==> src/rtl/dac_sample_sched.sv <==
// Per-frame sample fetch for the I2S DAC driver: ch0 then ch1, one-cycle ack each, underrun substitution after TIMEOUT.
// Latency: matching transfer -> ack next cycle; s_ready only in FETCH states, dropped while a pop restart is pending.
module dac_sample_sched #(
  parameter int TIMEOUT   = 24,
  parameter bit HOLD_LAST = 1'b1,
  parameter int CNT_W     = 16
) (
  input  logic             clk,
  input  logic             rst,
  input  logic             pop_i,
  input  logic [23:0]      s_data_i,
  input  logic             s_lr_i,
  input  logic             s_valid_i,
  output logic             s_ready_o,
  output logic [23:0]      data_o,
  output logic             lrck_o,
  output logic             ack_o,
  input  logic             mute_i,
  input  logic             clr_stats_i,
  output logic             underrun_o,
  output logic [CNT_W-1:0] underrun_cnt_o,
  output logic [CNT_W-1:0] slip_cnt_o,
  output logic             late_o
);

  typedef enum logic [2:0] {IDLE, FETCH0, ACK0, FETCH1, ACK1} state_t;

  localparam logic [4:0] TMO_LAST = 5'(TIMEOUT - 1);

  state_t      state, state_nxt;
  logic [4:0]  tmo_cnt;
  logic [23:0] smp, hold0, hold1, data_q;
  logic        sub, lrck_q;
  logic        fetch, acking, ch, xfer, match, expire, slip;

  assign fetch  = (state == FETCH0) || (state == FETCH1);
  assign acking = (state == ACK0) || (state == ACK1);
  assign ch     = (state == FETCH1) || (state == ACK1);
  assign xfer   = s_valid_i && s_ready_o;
  assign match  = xfer && (s_lr_i == ch);
  assign slip   = xfer && (s_lr_i != ch);
  assign expire = fetch && !match && (tmo_cnt == TMO_LAST);

  always_ff @(posedge clk) begin
    if (rst) state <= IDLE;
    else     state <= state_nxt;
  end

  always_comb begin
    state_nxt = state;
    case (state)
      IDLE:    state_nxt = IDLE;
      FETCH0:  if (match || expire) state_nxt = ACK0;
      ACK0:    state_nxt = FETCH1;
      FETCH1:  if (match || expire) state_nxt = ACK1;
      ACK1:    state_nxt = IDLE;
      default: state_nxt = IDLE;
    endcase
    // A pop always (re)starts the frame; any ack in this cycle is still issued.
    if (pop_i) state_nxt = FETCH0;
  end

  always_comb begin
    s_ready_o  = fetch && !pop_i && !rst;
    ack_o      = acking && !rst;
    underrun_o = acking && sub && !rst;
    late_o     = pop_i && (state != IDLE) && !rst;
    lrck_o     = lrck_q;
    data_o     = data_q;
    if (rst) begin
      lrck_o = 1'b0;
      data_o = '0;
    end else if (acking) begin
      lrck_o = ch;
      data_o = mute_i ? '0 : smp;
    end
  end

  always_ff @(posedge clk) begin
    if (rst) begin
      tmo_cnt        <= '0;
      smp            <= '0;
      sub            <= 1'b0;
      hold0          <= '0;
      hold1          <= '0;
      data_q         <= '0;
      lrck_q         <= 1'b0;
      underrun_cnt_o <= '0;
      slip_cnt_o     <= '0;
    end else begin
      if (fetch && !pop_i && !match && !expire) tmo_cnt <= tmo_cnt + 5'd1;
      else                                      tmo_cnt <= '0;

      if (match) begin
        smp <= s_data_i;
        sub <= 1'b0;
      end else if (expire) begin
        smp <= HOLD_LAST ? (ch ? hold1 : hold0) : '0;
        sub <= 1'b1;
      end

      // Hold tracks real stream samples even when muted, so unmute-then-underrun repeats audio, not silence.
      if (ack_o) begin
        data_q <= data_o;
        lrck_q <= ch;
        if (!sub) begin
          if (ch) hold1 <= smp;
          else    hold0 <= smp;
        end
      end

      if (clr_stats_i) begin
        underrun_cnt_o <= '0;
        slip_cnt_o     <= '0;
      end else begin
        if (underrun_o && (underrun_cnt_o != {CNT_W{1'b1}}))
          underrun_cnt_o <= underrun_cnt_o + 1'b1;
        if (slip && (slip_cnt_o != {CNT_W{1'b1}}))
          slip_cnt_o <= slip_cnt_o + 1'b1;
      end
    end
  end

endmodule

==> config.mk <==
export PLATFORM = ihp-sg13g2
export DESIGN_NAME = dac_sample_sched
export DESIGN_NICKNAME = d
export VERILOG_FILES = /design/src/rtl/dac_sample_sched.sv
export SDC_FILE = /design/constraint.sdc
export NUM_CORES = 1
export LEC_CHECK = 0
export BUFFER_PORTS_ARGS = -buffer_cell sg13g2_buf_2
export CAP_MARGIN = 20
export CORE_MARGIN = 20
export CORE_UTILIZATION = 40
export CTS_CLUSTER_SIZE = 7
export DETAILED_ROUTE_END_ITERATION = 12
export PLACE_DENSITY = 0.71
export SLEW_MARGIN = 10
export SYNTH_ARGS = -nofsm -noshare
export SYNTH_HDL_FRONTEND = slang
export SYNTH_SLANG_ARGS = --single-unit
export TNS_END_PERCENT = 10
==> constraint.sdc <==
create_clock -name clk -period 3.7 [get_ports clk]
set_clock_uncertainty 0.1 [all_clocks]
set_input_delay 0.37 -clock clk [delete_from_list [all_inputs] [get_ports clk]]
set_output_delay 0.37 -clock clk [all_outputs]
set_load 0.01 [all_outputs]
==> summary.md, run 1 <==
| Metric | Value |
|---|---|
| Highest clock rate | `390.6 MHz` |
| Initial Util | `40.90%` |
| First-pass GRT wire length | `39,120 um` |
| Tap cells | `0` |
| Final setup TNS | `0 ns` |
| Antenna cells | `0` |
| Worst-path clk slew | `0.03 ns` |
| Post-route minimum period | `2.560 ns` |
| #FFs+latches synth | `138` |
| Setup crit end kind | `output port` |
| Critical-path maximum fanout | `8` |
| IO Count | `92` |
| Clock Sinks | `138` |
| Routed Antenna Nets | `0` |
| YS warnings | `1` |
| Die area | `0.04728 mm^2` |
| Avg Cell Area, Syn | `16.05 um^2` |
| Largest net degree at the start of global routing | `17` |
| Failing checks | `max-fanout violations` |
| Die Height | `217.5 um` |
| Via count | `5,721` |
| Commonest non-fill, non-tap cell in the layout | `nand2_1` |
| Final hold violation count | `0` |
| Placed Area | `0.01429 mm^2` |
| IO buf count | `91` |
| DIE WIDTH | `217.5 um` |
| Outcome | `finished, violations left` |
| Total grt overflow | `0` |
| Synth area leader | `dfrbpq_1` |
| Layout area overhead | `25.80%` |
| Yosys cell types | `34` |
| Wire per inst | `22.44 um` |
| Hold Slack | `0.09517 ns` |
| Antenna violations before repair | `0` |
| Core ar. | `0.03080 mm^2` |
| WL final | `24,100 um` |
| CP Data Required Time | `3.23 ns` |
| Layout Nets | `1,097` |
| Final Util | `51.45%` |
| # DRC | `0` |
| RePlAce Congestion | `0.5004` |
| Setup violators final | `0` |
| Worst-Margin Slew | `0.4898 ns` |
| H-tree depth reported by CTS | `5` |
| Fin. max-slew vios | `0` |
| TritonRoute pass-1 iters | `4` |
| RSZ-0062 raised after global routing | `false` |
| Final Cell Area | `0.01585 mm^2` |
| Max VDD drop | `6.433 mV` |
| Crit path DAT | `2.09 ns` |
| Max Cap Violations | `0` |
| # rows | `46` |
| Clock root buffer master | `buf_8` |
| CTS tree | `done` |
| Synth Cell Area | `0.01260 mm^2` |
| Final Power | `3925 uW` |
| Later-pin clock latency in the skew report | `0.37 ns` |
| Final period util | `69.20%` |
| Top post-synthesis cells by area | `dfrbpq_1 54%, nand2_1 9.0%, o21ai_1 5.9%, a21oi_1 4.5%, nor2_1 3.5%` |
| Cts bufs inserted | `49` |
| Startpoint Class | `register` |
| Clock Tree Buf Depth | `3` |
| Post-synthesis cell count | `785` |
| Hold Path Class | `in2reg` |
| Share of cells above drive strength 1 | `13.69%` |
| Commonest non-fill, non-tap cells in the layout | `156 x nand2_1, 138 x dfrbpq_1, 138 x tiehi` |
| DR iter-0 viols | `245` |
| CP Class | `reg2out` |
| Synth top area share | `53.67%` |
| Total GRT Usage | `7.002%` |
| Leakage power total | `1.005 uW` |
| Sequential area share after synthesis | `53.67%` |
| Vias per std cell | `5.327` |
| Vias in the first global route | `6,046` |
| Setup repair bufs after CTS | `0` |
| # hold bufs at CTS | `0` |
| Filler instances | `1,812` |
| Slew HR | `80.47%` |
| PwrDens | `247.7 mW/mm^2` |
| Pins over their fanout limit | `1` |
| Resize count post-CTS | `0` |
| Post-DP HPWL | `18,200 um` |
## state kept, by name (all words and copies together), names as in the netlist
signal,count
slip_cnt_o,16
data_q,24
underrun_cnt_o,16
state,3
tmo_cnt,5
smp,24
hold1,24
lrck_q,1
sub,1
hold0,24
## metrics by stage
step                      worst slack (ns)  std cells
after floorplan                      2.122        922
after global placement               1.521       1015
after detailed placement             1.454       1015
after CTS                            1.059       1074
after global routing                0.8912       1074
final                                1.140       1074
## worst max-delay path: stages (launching register included)
cell,delay (ns)
dfrbpq_1,0.27
xnor2_1,0.18
nor3_1,0.17
nor2b_1,0.45
buf_1,0.23
buf_1,0.16
nand2_1,0.10
o21ai_1,0.05
buf_2,0.12
## cell families (layout without fill, tap and decap cells)
logic type	Yosys count	count (layout)	synth area share, %
compound gates	147	147	10.66
other cells	1	138	0.05762
xor+xnor	24	24	2.766
simple gates	373	373	25.90
flops	138	138	53.67
buf+inv	97	249	6.223
mux	5	5	0.7203
## path summary, 6_finish.rpt
path | start | to | slack (ns) | cells after the start
setup / recovery | state[1] | data_o[5] | 1.14 | 8
hold / removal | s_data_i[13] | smp[13] | 0.1 | 3
setup reg to reg | state[1] | smp[10] | 1.82 | 8
hold reg to reg | hold1[8] | hold1[8] | 0.19 | 2
## power by group
part / internal [uW] / total [uW] / switching, uW
registers: 2030 / 2030 / 4.13
clock network: 1290 / 1830 / 538
logic: 18.3 / 66.4 / 48.0
total: 3330 / 3930 / 590
## cell type report
class / instances / area (um^2) / area share, %
clock buffer: 49 / 1504 / 9.493
clock inverter: 10 / 54.43 / 0.3435
inverter: 35 / 190.5 / 1.202
multi-input combinational: 549 / 5044 / 31.83
sequential: 138 / 6760 / 42.67
tie: 138 / 1002 / 6.321
timing repair buffer: 155 / 1290 / 8.142
## cell usage after synthesis
cell,n
a21oi_1,63
or3_1,4
nor2_1,61
nand2_1,156
buf_8,3
xnor2_1,15
tiehi,1
and3_2,1
nor4_2,1
nand3b_1,3
buf_1,25
dfrbpq_1,138
and2_1,8
o21ai_1,82
nor2b_1,9
or4_1,2
buf_2,28
and4_1,3
and3_1,25
nor3_2,2
nand2b_1,2
nor3_1,33
a221oi_1,1
or2_1,4
nor4_1,35
xor2_1,9
nor2_2,1
nand2b_2,2
nand3_1,9
inv_1,35
nand4_1,12
buf_4,6
mux2_1,5
a21o_1,1
## per-layer routing
layer | vias up | global-route usage [%] | share of wire, % | wire length (um)
Metal4 | 2 | 0 | 1.6 | 384
Metal1 | 3193 | - | - | -
Metal5 | - | 0 | 0.025 | 6
Metal2 | 2461 | 17.65 | 54 | 13100
Metal3 | 65 | 11.08 | 44 | 10610
Note: power is estimated with default switching activity, not from simulation.
==> inputs of run 2 (changes only) <==
--- a/config.mk
+++ b/config.mk
@@ -11,7 +11,7 @@
 export CORE_UTILIZATION = 40
 export CTS_CLUSTER_SIZE = 7
 export DETAILED_ROUTE_END_ITERATION = 12
-export PLACE_DENSITY = 0.71
+export PLACE_DENSITY = 0.73
 export SLEW_MARGIN = 10
 export SYNTH_ARGS = -nofsm -noshare
 export SYNTH_HDL_FRONTEND = slang
==> constraint.sdc (replaced) <==
create_clock -name clk -period 2.35 [get_ports clk]
set_clock_uncertainty 0.1 [all_clocks]
set_input_delay 0.235 -clock clk [delete_from_list [all_inputs] [get_ports clk]]
set_output_delay 0.235 -clock clk [all_outputs]
set_load 0.01 [all_outputs]
==> summary.md, run 2 (same netlist as run 1, synthesis figures left out) <==
| Metric | Value |
|---|---|
| Crit path DAT | `1.73 ns (was 2.09 ns)` |
| Layout Nets | `1,132 (was 1,097)` |
| Leakage power total | `0.9892 uW (was 1.005 uW)` |
| Commonest non-fill, non-tap cell in the layout | `nand2_1 (unchanged)` |
| Pins over their fanout limit | `1 (unchanged)` |
| Wire per inst | `22.58 um (was 22.44 um)` |
| RR Startpoint | `state[0] (was state[1])` |
| DR iter-0 viols | `344 (was 245)` |
| Hold Slack | `0.01752 ns (was 0.09517 ns)` |
| Layout area overhead | `29.79% (was 25.80%)` |
| First-pass GRT wire length | `40,510 um (was 39,120 um)` |
| Later-pin clock latency in the skew report | `0.37 ns (about the same)` |
| Critical path's largest stage delay | `0.27 ns (was 0.45 ns)` |
| Cts bufs inserted | `49 (unchanged)` |
| Worst-Margin Slew | `0.3088 ns (was 0.4898 ns)` |
| Die area | `0.04728 mm^2 (unchanged)` |
| Die Height | `217.5 um (unchanged)` |
| Max Cap Violations | `0 (unchanged)` |
| Total grt overflow | `0 (unchanged)` |
| Worst Hold Depth | `3 (unchanged)` |
| Worst-path clk slew | `0.02 ns (was 0.03 ns)` |
| Metal3 WL | `10,960 um (was 10,610 um)` |
| Critical-path maximum fanout | `8 (unchanged)` |
| Final hold violation count | `0 (unchanged)` |
| Clock Tree Buf Depth | `3 (unchanged)` |
| Commonest non-fill, non-tap cells in the layout | `156 x nand2_1, 138 x dfrbpq_1, 138 x tiehi (unchanged)` |
| Dpl cells | `1,023 (was 1,015)` |
| Largest net degree at the start of global routing | `17 (unchanged)` |
| CP max stage cell | `dfrbpq_1 (was nor2b_1)` |
| Max VDD drop | `8.457 mV (was 6.433 mV)` |
| RSZ-0062 raised after global routing | `false (unchanged)` |
| Placement Setup Slack | `0.3340 ns (was 1.454 ns)` |
| Crit. Startpoint | `state[1] (unchanged)` |
| Fin. max-slew vios | `0 (unchanged)` |
| CP Data Required Time | `2.02 ns (was 3.23 ns)` |
| FF-to-FF setup slack | `0.59 ns (was 1.82 ns)` |
| Antenna cells | `0 (unchanged)` |
| RePlAce Congestion | `0.5008 (was 0.5004)` |
| Total GRT Usage | `7.207% (was 7.002%)` |
| Placed Area | `0.01438 mm^2 (was 0.01429 mm^2)` |
| Post-DP HPWL | `18,730 um (was 18,200 um)` |
| TritonRoute pass-1 iters | `4 (unchanged)` |
| H-tree depth reported by CTS | `5 (unchanged)` |
| Post-route minimum period | `2.069 ns` |
| Slew HR | `87.69% (was 80.47%)` |
| IO buf count | `91 (unchanged)` |
| Vias in the first global route | `6,306 (was 6,046)` |
| Routed Antenna Nets | `0 (unchanged)` |
| CP Class | `reg2out (unchanged)` |
| Initial Util | `40.90% (unchanged)` |
| Via count | `6,049 (was 5,721)` |
| Core ar. | `0.03080 mm^2 (unchanged)` |
| CP dominant cell by count | `buf_2 (was buf_1)` |
| WL final | `25,040 um (was 24,100 um)` |
| PwrDens | `381.0 mW/mm^2 (was 247.7 mW/mm^2)` |
| Final period util | `88.06%` |
| Metal4 routed WL | `613 um (was 384 um)` |
| IO Count | `92 (unchanged)` |
| Setup crit end kind | `output port (unchanged)` |
| DIE WIDTH | `217.5 um (unchanged)` |
| Share of cells above drive strength 1 | `14.16% (was 13.69%)` |
| # DRC | `0 (unchanged)` |
| Antenna violations before repair | `0 (unchanged)` |
| Final setup TNS | `0 ns (unchanged)` |
| Cell depth of the worst flop-to-flop path | `8 (unchanged)` |
| Vias per std cell | `5.454 (was 5.327)` |
| Setup violators final | `0 (unchanged)` |
| Failing checks | `max-fanout violations (unchanged)` |
| # rows | `46 (unchanged)` |
| Highest clock rate | `483.3 MHz` |
| Metal2 WL | `13,460 um (was 13,100 um)` |
| CTS tree | `done (unchanged)` |
| Post-route setup slack | `0.2807 ns (was 1.140 ns)` |
| Tap cells | `0 (unchanged)` |
| Final Cell Area | `0.01635 mm^2 (was 0.01585 mm^2)` |
| Non-Filler Instances | `1,109 (was 1,074)` |
| Hold Path Class | `in2reg (unchanged)` |
| Clock Sinks | `138 (unchanged)` |
| FF-to-FF End | `smp[4] (was smp[10])` |
| Clock root buffer master | `buf_8 (unchanged)` |
| Worst-path cell chain | `xnor2_1, nor3_1, nor2b_2, buf_2, buf_1, nand2_1, o21ai_1, buf_2 (was xnor2_1, nor3_1, nor2b_1, buf_1, buf_1, nand2_1, o21ai_1, buf_2)` |
| Startpoint Class | `register (unchanged)` |
| Critical Path Sink | `data_o[16] (was data_o[5])` |
| Outcome | `finished, violations left (unchanged)` |
==> run 2: final cells by class <==
cell class                      count  area (um^2)
Timing Repair Buffer              190         1789
Multi-Input combinational cell    549         5048
Sequential cell                   138         6760
Clock buffer                       49         1504
Fill cell                        1768        14450
Inverter                           35        190.5
Clock inverter                     10        54.43
Tie cell                          138         1002
==> run 2: through the flow <==
| step | power (uW) | util [%] |
|---|---|---|
| after detailed placement | 3330 | 46.68 |
| after global placement | 3329 | 46.68 |
| after floorplan | 3290 | - |
| after global routing | 6405 | 53.08 |
| final | 6228 | 53.08 |
| after CTS | 6260 | 52.97 |
==> run 2: critical path, delay by kind of cell (launching register included) <==
family,cells,cell delay [ns]
xor gates and xnor gates,1,0.18
and+or+nand+nor,3,0.48
AOI/OAI and AO/OA,1,0.06
buffers and inverters,3,0.38
DFF,1,0.27
==> run 2: timing repair <==
item	4_1_cts	5_1_grt
endpoints found under the setup margin	16	14
pin swaps	0	1
gates resized for setup	1	0
hold buffers	23	0
setup buffers	0	4
hold endpoints to repair	23	0
==> run 2: how the worst min path moves through the flow <==
stage / to / startpoint
finish: smp[23] / s_data_i[23]
CTS: smp[23] / s_data_i[23]
global placement: hold1[21] / hold1[21]
floorplan: hold1[22] / hold1[22]
global route: smp[23] / s_data_i[23]
detailed placement: hold1[12] / hold1[12]
==> run 2: layer usage <==
metal | vias up | share of wire (%) | global-route usage (%)
Metal5 | - | 0 | 0
Metal4 | 0 | 2.4 | 0.02783
Metal3 | 117 | 44 | 11.25
Metal2 | 2683 | 54 | 18.35
Metal1 | 3249 | - | -
==> run 2: where the power goes <==
part,switching [uW],internal [uW]
logic,79.9,52.9
clock network,866,2030
registers,6.73,3190
==> inputs of run 3 (changes only) <==
==> constraint.sdc (replaced) <==
create_clock -name clk -period 1.73 [get_ports clk]
set_clock_uncertainty 0.1 [all_clocks]
set_input_delay 0.173 -clock clk [delete_from_list [all_inputs] [get_ports clk]]
set_output_delay 0.173 -clock clk [all_outputs]
set_load 0.01 [all_outputs]
==> summary.md, run 3 (same netlist as run 1, synthesis figures left out) <==
| Metric | Value |
|---|---|
| Placement Setup Slack | `0.02772 ns (was 0.3340 ns)` |
| H-tree depth reported by CTS | `5 (unchanged)` |
| Startpoint Class | `register (unchanged)` |
| Cell Int Power | `7174 uW (was 5274 uW)` |
| Post-route setup slack | `0.05811 ns (was 0.2807 ns)` |
| Fin. max-slew vios | `0 (unchanged)` |
| Via count | `6,114 (was 6,049)` |
| Post-DP HPWL | `19,050 um (was 18,730 um)` |
| Final period util | `96.64%` |
| Setup violators final | `0 (unchanged)` |
| Final hold violation count | `0 (unchanged)` |
| Outcome | `finished, violations left (unchanged)` |
| RR Startpoint | `state[1] (was state[0])` |
| CTS tree | `done (unchanged)` |
| Antenna cells | `0 (unchanged)` |
| IO Count | `92 (unchanged)` |
| Antenna violations before repair | `0 (unchanged)` |
| Largest net degree at the start of global routing | `17 (unchanged)` |
| Hold path start | `rst (was s_data_i[23])` |
| Initial Util | `40.90% (unchanged)` |
| Max VDD drop | `8.240 mV (was 8.457 mV)` |
| Sw frac | `15.28% (was 15.30%)` |
| Hold Slack | `0.02729 ns (was 0.01752 ns)` |
| Worst-path clk slew | `0.02 ns (about the same)` |
| Cts bufs inserted | `49 (unchanged)` |
| DR iter-0 viols | `238 (was 344)` |
| Total grt overflow | `0 (unchanged)` |
| FF-to-FF setup slack | `0.08 ns (was 0.59 ns)` |
| Post-route minimum period | `1.672 ns` |
| Seq pwr share | `51.3% (was 51.4%)` |
| Clock Sinks | `138 (unchanged)` |
| Comb pwr share | `2.3% (was 2.1%)` |
| Share of cells above drive strength 1 | `16.96% (was 14.16%)` |
| RSZ-0062 raised after global routing | `true (was false)` |
| Slew HR | `86.93% (was 87.69%)` |
| Worst-Margin Slew | `0.3276 ns (was 0.3088 ns)` |
| PwrDens | `507.9 mW/mm^2 (was 381.0 mW/mm^2)` |
| Total GRT Usage | `7.219% (was 7.207%)` |
| DIE WIDTH | `217.5 um (unchanged)` |
| First-pass GRT wire length | `40,320 um (was 40,510 um)` |
| Crit. Startpoint | `state[1] (unchanged)` |
| Failing checks | `max-fanout violations (unchanged)` |
| # rows | `46 (unchanged)` |
| Commonest non-fill, non-tap cells in the layout | `143 x nand2_1, 138 x tiehi, 137 x dfrbpq_1 (was 156 x nand2_1, 138 x dfrbpq_1, 138 x tiehi)` |
| Highest clock rate | `598.1 MHz` |
| WL final | `25,510 um (was 25,040 um)` |
| Later-pin clock latency in the skew report | `0.38 ns (was 0.37 ns)` |
| Vias per std cell | `5.430 (was 5.454)` |
| Critical-path maximum fanout | `7 (was 8)` |
| Vias in the first global route | `6,253 (was 6,306)` |
| Layout Nets | `1,149 (was 1,132)` |
| Crit path DAT | `1.40 ns (was 1.73 ns)` |
| Hold Path Class | `in2reg (unchanged)` |
| Power share of the clock group | `46.4% (was 46.5%)` |
| FF-to-FF End | `smp[13] (was smp[4])` |
| Leakage power total | `0.9759 uW (was 0.9892 uW)` |
| IO buf count | `91 (unchanged)` |
| Die area | `0.04728 mm^2 (unchanged)` |
| Routed Antenna Nets | `0 (unchanged)` |
| CP Data Required Time | `1.46 ns (was 2.02 ns)` |
| Critical Path Sink | `data_o[12] (was data_o[16])` |
| TritonRoute pass-1 iters | `4 (unchanged)` |
| Net Switching | `1294 uW (was 952.6 uW)` |
| RePlAce Congestion | `0.5039 (was 0.5008)` |
| Wire per inst | `22.66 um (was 22.58 um)` |
| Cell depth of the worst flop-to-flop path | `8 (unchanged)` |
| Layout area overhead | `32.37% (was 29.79%)` |
| Tap cells | `0 (unchanged)` |
| Pins over their fanout limit | `1 (unchanged)` |
| Core ar. | `0.03080 mm^2 (unchanged)` |
| Clock root buffer master | `buf_8 (unchanged)` |
| Die Height | `217.5 um (unchanged)` |
| Max Cap Violations | `0 (unchanged)` |
| Clock Tree Buf Depth | `3 (unchanged)` |
| CP Class | `reg2out (unchanged)` |
| Setup crit end kind | `output port (unchanged)` |
| Commonest non-fill, non-tap cell in the layout | `nand2_1 (unchanged)` |
| # DRC | `0 (unchanged)` |
| Final setup TNS | `0 ns (unchanged)` |
==> run 3: power groups by stage <==
stage | registers, uW | clock network, uW | logic (uW)
floorplan | 4380 | 0 | 92.2
global placement | 4380 | 0 | 143
detailed placement | 4380 | 0 | 144
CTS | 4350 | 3980 | 183
global route | 4350 | 4150 | 216
finish | 4350 | 3930 | 193
==> run 3: layout make-up <==
class	count	area (um^2)
clock buffer	49	1504
clock inverter	10	54.43
fill	1750	14130
inverter	35	190.5
multi-input combinational	549	5113
sequential	138	6762
tie	138	1002
timing repair buffer	207	2047
==> run 3: layer usage <==
layer / wire length [um] / up-vias / global-route usage [%] / share of wire (%)
Metal1: - / 3300 / - / -
Metal5: 27 / - / 0 / 0.11
Metal4: 433 / 7 / 0 / 1.7
Metal2: 14140 / 2718 / 18.43 / 55
Metal3: 10920 / 89 / 11.25 / 43
==> run 3: how the worst min path moves through the flow <==
stage / cells past startpoint / end / slack (ns)
detailed placement: 2 / hold1[4] / 0.19
CTS: 5 / data_q[8] / 0.01
global route: 4 / tmo_cnt[3] / 0.008
global placement: 2 / hold1[22] / 0.18
floorplan: 2 / hold1[22] / 0.17
finish: 3 / hold0[21] / 0.03
==> run 3: timing repair <==
item | in CTS | in global routing
endpoints found under the hold margin | 31 | 0
setup endpoints to repair | 24 | 41
pin swaps | 2 | 4
resized for setup | 6 | 29
setup buffers | 2 | 2
hold buffers | 26 | 0
==> run 3: per-stage QoR <==
step | total power, uW | area (um^2) | util [%] | instances
after detailed placement | 4526 | 14530 | 47.17 | 1037
final | 8469 | 16670 | 54.14 | 1126
after CTS | 8508 | 16550 | 53.72 | 1124
after global placement | 4525 | 14530 | 47.17 | 1037
after global routing | 8714 | 16670 | 54.14 | 1126
after floorplan | 4470 | 13590 | - | 922
==> run 3: worst max-delay path, stage by stage (launching register included) <==
cell and delay, ns:
dfrbpq_1 0.18, xnor2_1 0.14, nor3_2 0.12, nor2b_2 0.14, buf_8 0.09, buf_4 0.12
nand2_2 0.08, o21ai_1 0.06, buf_2 0.11
